## src/rtl/sha256_msg_feeder.sv

```systemverilog
// SHA-256 message front end: pads a byte stream into 512-bit blocks and sequences
// the compression core one block at a time, returning the final digest.
module sha256_msg_feeder (
  input  logic         clk,
  input  logic         rst,
  input  logic         in_valid,
  output logic         in_ready,
  input  logic [7:0]   in_data,
  input  logic         in_keep,
  input  logic         in_last,
  output logic [511:0] blk_data,
  output logic         blk_start,
  output logic         blk_first,
  input  logic         core_ready,
  input  logic [255:0] core_hash,
  output logic [255:0] digest,
  output logic         digest_valid,
  output logic         busy
);

  typedef enum logic [1:0] {
    S_FILL  = 2'd0,
    S_ISSUE = 2'd1,
    S_WAIT  = 2'd2,
    S_REL   = 2'd3
  } state_t;

  state_t         state_q, state_d;
  logic [511:0]   blk_q, blk_d;
  logic [6:0]     pos_q, pos_d;
  logic [63:0]    len_q, len_d;
  logic           first_q, first_d;
  logic           pend_len_q, pend_len_d;
  logic           pad80_q, pad80_d;
  logic           fin_q, fin_d;
  logic [255:0]   digest_q, digest_d;
  logic           dvalid_q, dvalid_d;

  logic [6:0]     pos_n;
  logic [63:0]    len_n;

  // Bit offset of byte p inside the block; byte 0 occupies the top byte.
  function automatic logic [8:0] byte_off(input logic [6:0] p);
    return 9'd504 - {p[5:0], 3'b000};
  endfunction

  // Next-state, block assembly and digest capture.
  always_comb begin
    state_d    = state_q;
    blk_d      = blk_q;
    pos_d      = pos_q;
    len_d      = len_q;
    first_d    = first_q;
    pend_len_d = pend_len_q;
    pad80_d    = pad80_q;
    fin_d      = fin_q;
    digest_d   = digest_q;
    dvalid_d   = 1'b0;
    pos_n      = pos_q;
    len_n      = len_q;

    case (state_q)
      S_FILL: begin
        if (in_valid) begin
          if (in_keep) begin
            blk_d[byte_off(pos_q) +: 8] = in_data;
            pos_n = pos_q + 7'd1;
            len_n = len_q + 64'd8;
          end else begin
            pos_n = pos_q;
            len_n = len_q;
          end
          pos_d = pos_n;
          len_d = len_n;
          if (in_last) begin
            // Terminator and length go where they fit; otherwise a trailing block is owed.
            if (pos_n <= 7'd55) begin
              blk_d[byte_off(pos_n) +: 8] = 8'h80;
              blk_d[63:0]                 = len_n;
              fin_d                       = 1'b1;
            end else if (pos_n <= 7'd63) begin
              blk_d[byte_off(pos_n) +: 8] = 8'h80;
              pend_len_d                  = 1'b1;
              fin_d                       = 1'b0;
            end else begin
              pend_len_d = 1'b1;
              pad80_d    = 1'b1;
              fin_d      = 1'b0;
            end
            state_d = S_ISSUE;
          end else if (pos_n == 7'd64) begin
            fin_d   = 1'b0;
            state_d = S_ISSUE;
          end else begin
            state_d = S_FILL;
          end
        end else begin
          state_d = S_FILL;
        end
      end

      S_ISSUE: begin
        // Core drops ready on the edge it samples start.
        if (!core_ready) begin
          state_d = S_WAIT;
        end else begin
          state_d = S_ISSUE;
        end
      end

      S_WAIT: begin
        if (core_ready) begin
          if (fin_q) begin
            digest_d = core_hash;
            dvalid_d = 1'b1;
          end else begin
            dvalid_d = 1'b0;
          end
          state_d = S_REL;
        end else begin
          state_d = S_WAIT;
        end
      end

      S_REL: begin
        blk_d   = 512'd0;
        pos_d   = 7'd0;
        first_d = fin_q;
        if (pend_len_q) begin
          if (pad80_q) begin
            blk_d[511:504] = 8'h80;
          end else begin
            blk_d[511:504] = 8'h00;
          end
          blk_d[63:0] = len_q;
          pend_len_d  = 1'b0;
          pad80_d     = 1'b0;
          fin_d       = 1'b1;
          state_d     = S_ISSUE;
        end else begin
          if (fin_q) begin
            len_d = 64'd0;
          end else begin
            len_d = len_q;
          end
          state_d = S_FILL;
        end
      end

      default: begin
        state_d = S_FILL;
      end
    endcase
  end

  // State and datapath registers.
  always_ff @(posedge clk or posedge rst) begin
    if (rst) begin
      state_q    <= S_FILL;
      blk_q      <= 512'd0;
      pos_q      <= 7'd0;
      len_q      <= 64'd0;
      first_q    <= 1'b1;
      pend_len_q <= 1'b0;
      pad80_q    <= 1'b0;
      fin_q      <= 1'b0;
      digest_q   <= 256'd0;
      dvalid_q   <= 1'b0;
    end else begin
      state_q    <= state_d;
      blk_q      <= blk_d;
      pos_q      <= pos_d;
      len_q      <= len_d;
      first_q    <= first_d;
      pend_len_q <= pend_len_d;
      pad80_q    <= pad80_d;
      fin_q      <= fin_d;
      digest_q   <= digest_d;
      dvalid_q   <= dvalid_d;
    end
  end

  assign in_ready     = (state_q == S_FILL) && !rst;
  assign blk_start    = (state_q == S_ISSUE) || (state_q == S_WAIT);
  assign blk_data     = blk_q;
  assign blk_first    = first_q;
  assign digest       = digest_q;
  assign digest_valid = dvalid_q;
  assign busy         = !((state_q == S_FILL) && (len_q == 64'd0) && !pend_len_q);

endmodule

```

## config.mk

```make
export PLATFORM = asap7
export DESIGN_NAME = sha256_msg_feeder
export DESIGN_NICKNAME = d
export VERILOG_FILES = /design/src/rtl/sha256_msg_feeder.sv
export SDC_FILE = /design/constraint.sdc
export NUM_CORES = 2
export LEC_CHECK = 0
export BUFFER_PORTS_ARGS = -buffer_cell BUFx4_ASAP7_75t_R
export CORE_ASPECT_RATIO = 0.75
export CORE_MARGIN = 3
export CORE_UTILIZATION = 30
export CORNER = BC
export CTS_CLUSTER_DIAMETER = 20
export DETAILED_ROUTE_END_ITERATION = 8
export SYNTH_ARGS = -nofsm -noshare
export SYNTH_HDL_FRONTEND = slang
export SYNTH_SLANG_ARGS = --single-unit
```

## constraint.sdc

```tcl
# times in ps, capacitances in fF
create_clock -name clk -period 2830 [get_ports clk]
set_clock_uncertainty 15 [all_clocks]
set_input_delay 424.5 -clock clk [delete_from_list [all_inputs] [get_ports clk]]
set_output_delay 424.5 -clock clk [all_outputs]
set_load 0.5 [all_outputs]
```

**After elaboration in Yosys (flattened, before gate mapping)**

Cells that the tools add are included.
Widths: inputs -> output; s select.

- Bits in registers: 846
- Bits in latches: 0
- RAM bits: 0
- ROM bits: 0
- Input port bits: 270
- Output and inout port bits: 773
- Logic and storage cells: 99
- Memories kept: 0

- Add/sub/neg operators: 6
- Multipliers: 0
- Div/mod/pow operators: 0
- Order comparisons: 2
- Equal/unequal tests: 12
- Shifts and indexed selects: 4
- Muxes and demuxes: 49
- Bitwise logic cells: 0
- Reductions and logical operators: 16

Operator list:

| operator | count |
|---|---|
| $mux 512 | 7 |
| $bwmux 512 | 2 |
| $pmux 512 s2 | 1 |
| $shift 8x11->512 const A | 2 |
| $shiftx 8x11->512 | 1 |
| $shiftx 8x11->512 const A | 1 |
| $mux 64 | 5 |
| $pmux 64 s2 | 1 |
| $add 64x4->64 const B | 1 |
| $logic_not 64->1 | 1 |
| $mux 7 | 4 |
| $neg 9->11 | 2 |
| $mux 1 | 20 |
| $sub 9x9->9 const A | 2 |
| $mux 8 | 2 |
| $le 7x6->1 const B | 2 |
| $ne 2x2->1 const B | 7 |
| $pmux 7 s2 | 1 |
| $reduce_and 4->1 | 3 |
| $pmux 2 s4 | 1 |
| $add 7x1->7 const B | 1 |
| $eq 7x7->1 const B | 1 |
| $pmux 1 s2 | 3 |
| $reduce_and 6->1 | 1 |
| other kinds (11) | 17 |

**Longest topological paths before layout**

- Depth in word-level cells: 13
- Depth in mapped cells: 11
- Depth with buffers taken out: 7

**Worst setup path after synthesis**

OpenSTA, ideal clock, no wires.

- Path kind: input to output
- From: in rst
- To: out in_ready
- Data arrival time: 2338.2 ps
- Data required time: 2390.5 ps
- Slack: 52.3 ps
- Stages: 2
- Buffers on the path: 0
- Cells stage by stage: INVx1 AND2x2

- Word-level cells in the longest chain between the ends: 2

RTL lines:

| item | RTL line | source |
|---|---|---|
| start, declared | 5 | `input logic rst,` |
| $logic_not 1->1 | 183 | `assign in_ready = (state_q == S_FILL) && !rst;` |
| $logic_and 1x1->1 | 183 |  |
| end, declared | 7 | `output logic in_ready,` |

Every way passes these cells.

**Worst setup path after layout**

Ends and elaborated chain as after synthesis.

==> results.cfg <==
[outcome]
outcome = complete, but fails checks
violations = max-slew violations

[worst_setup_path]
critPathBufInv = 3
critPathLaunchType = input port
crit_type = input port to output port
crit_chain = BUFx4 -> INVx3 -> AND2x2 -> BUFx4
end_kind = output port
cp_max_fo = 27
cp_common_cell = BUFx4
max_stage_delay_ps = 38
cp.arrival_ps = 539
required_ps = 2391
crit_path_top_delay_cell = AND2x2
critPathTopFamily = buffers and inverters

[clock_tree]
cts_resized = 0
clockBufferDepth = 3
cts_tree = done
cts_hold_buffers = 0
htree_levels = 2
cts_setup_buffers = 0
cts_root_buffer = BUFx16f
cts_inserted_buffers = 45
cts.sinks = 843
path_clk_slew_ps = 13
insertion_delay_ps = 77

[routing]
routed.top_layer = M6
dr_wl_m3_mm = 12.3
m2_length_mm = 9.08
drt.antenna.violating_nets = 0
drt_wl_total_mm = 27.3
drc = 0
first_pass_iters = 4
vias = 53394
m4_length_mm = 4.87
via_per_inst = 8.25
drtIter0Drc = 1415
routedWlPerCell_um = 4.22

[flow_run]
drv_cap = 0

[die]
initial_core_util_pct = 30.4
rows = 145
core-area_um2 = 2070
io_pins = 1043
fp.dieArea_um2 = 2680
fp.dieH_um = 45.6
die_w_um = 58.8

[timing]
final.period_utilization_pct = 34.6
setup_tns_ps = 0
report.final.slew_viol_count = 23
setup_viol = 0
worst_pin_slew_ps = 328
fmax_mhz = 1020
finalHoldViolCount = 0
finalWorstSetupSlack_ps = 1851
rsz0062_at_grt = no
slew_headroom_pct = -2.49
fin_crit_ps = 979

[finish]
fin_nets = 6274
layout_commonest_cell = BUFx4
antenna_cells = 0
fill_cells = 9954
layout_common_cells = BUFx4, INVx1, DFFASRHQNx1, TIEHIx1, OA21x2
fin_cells = 6472
multi_input_area_um2 = 245
fin_area_um2 = 786
syn_to_final_growth_pct = 25.1
drive_gt1_share_pct = 33.7
seqCellArea_um2 = 320

[synth]
ys_seq_elements = 843
synth.yosys.seq_area_share_pct = 50.9
synth_area_um2 = 628
ys_warn_count = 1
avgSynthCellArea_um2 = 0.143
synth_cells = 4384
ys_types = 43

[place]
dp.cells = 6393
dpl.hpwl_mm = 20.8
post-place-ws_ps = 1858
place.port_buffers = 1042
place.gp.congestion = 0.627
dpl_cell_area_um2 = 762

[min_path]
hp-class = register to register

[global_routing]
grt_pass1_vias = 43395
grt_max_degree = 140
grt_pass1_wl_mm = 36.0
grt.overflow.total = 0
track_usage_pct = 11.5

[power_and_ir_drop]
finalPower_mw = 1.68
cellPowerDensity_nw_per_um2 = 2140
vdd_drop_max_uv = 1030
leakage_nw = 406
-- state kept, by name, summed over array words and instances, names as in the netlist --
register / flops
state_q: 2
blk_data: 512
digest: 256
pend_len_q: 1
pos_q: 7
digest_valid: 1
pad80_q: 1
fin_q: 1
len_q: 61
blk_first: 1
-- through the flow --
stage / hold WS, ps / util (%)
final: 23.7 / 38.0
after global routing: 24.5 / 38.0
after CTS: 24.0 / 38.0
after detailed placement: 23.6 / 36.9
after global placement: 23.3 / 36.9
after floorplan: 21.9 / -
-- report_power, final --
| part | leakage, nW | total (mW) | internal, mW | switching (mW) |
|---|---|---|---|---|
| registers | 90.6 | 0.533 | 0.479 | 0.0547 |
| clock network | 23.3 | 0.404 | 0.229 | 0.175 |
| logic | 292 | 0.744 | 0.362 | 0.382 |
-- kinds of logic after synthesis --
| group | after synthesis | synth area share (%) |
|---|---|---|
| and+or+nand+nor | 984 | 14.3 |
| DFF | 843 | 50.9 |
| AOI/OAI and AO/OA | 1318 | 23.9 |
| xor gates and xnor gates | 32 | 0.818 |
| other | 1 | 0.00697 |
| buffers and inverters | 1206 | 10.0 |
-- routing by layer --
metal  GRT usage, %  vias up
M7                0        -
M6                0        0
M5             2.27       14
M4             8.19      741
M3             22.1     5132
M2             24.1    30380
M1                -    17127
-- area by class of cell --
| type | instances | area share, % |
|---|---|---|
| clock buffer | 58 | 2.68 |
| inverter | 870 | 4.85 |
| tie | 843 | 4.69 |
| tap | 437 | 1.62 |
| sequential | 843 | 40.7 |
| timing repair buffer | 1067 | 13.9 |
| clock inverter | 20 | 0.338 |
| multi-input combinational | 2334 | 31.2 |
-- worst reg2reg max path, delay by kind of cell, from the launching register on --
family	cells	stage delay, ps
AOI/OAI and AO/OA	1	81
DFF	1	70
buffers and inverters	4	374
and+or+nand+nor	1	67
-- cells in the mapped netlist (all sizes together) --
cell | count | area [µm²]
AND4 | 31 | 3.16
NAND2 | 125 | 10.9
OA21 | 368 | 37.6
XOR2 | 6 | 0.962
AO22 | 43 | 5.66
BUF | 336 | 25.0
AO221 | 25 | 3.65
NAND3 | 2 | 0.321
NOR2 | 84 | 7.35
XNOR2 | 26 | 4.17
OAI21 | 98 | 11.4
AOI22 | 10 | 1.46
OR2 | 305 | 26.7
AOI21 | 46 | 5.37
OA211 | 38 | 4.43
OR5 | 27 | 3.15
AO32 | 221 | 25.8
AND3 | 123 | 10.8
OR4 | 66 | 6.75
OA222 | 2 | 0.350
AND5 | 19 | 2.22
AOI221 | 1 | 0.204
OA31 | 3 | 0.656
AO222 | 15 | 2.62
AO31 | 3 | 0.700
AOI211 | 5 | 0.875
OAI22 | 170 | 24.8
NOR3 | 8 | 1.28
TIEHI | 1 | 0.0437
OA33 | 15 | 2.19
DFFASRHQN | 843 | 320
OA22 | 3 | 0.437
INV | 870 | 38.1
OR3 | 102 | 8.92
AO21 | 250 | 21.9
AND2 | 92 | 8.05
AO33 | 2 | 0.292
-- path summary, 6_finish.rpt --
path                               startpoint            end  slack (ps)  depth (start not counted)
worst max-delay path                      rst       in_ready        1851                          4
worst min-delay path            blk_data[459]  blk_data[459]          24                          1
worst max register to register     state_q[0]    digest[165]        2207                          6
worst min register to register  blk_data[459]  blk_data[459]          24                          1
max in group asynchronous                 rst      blk_first        2126                          5
min in group asynchronous                 rst  blk_data[470]         351                          2
Note: power is estimated with default switching activity, not from simulation.
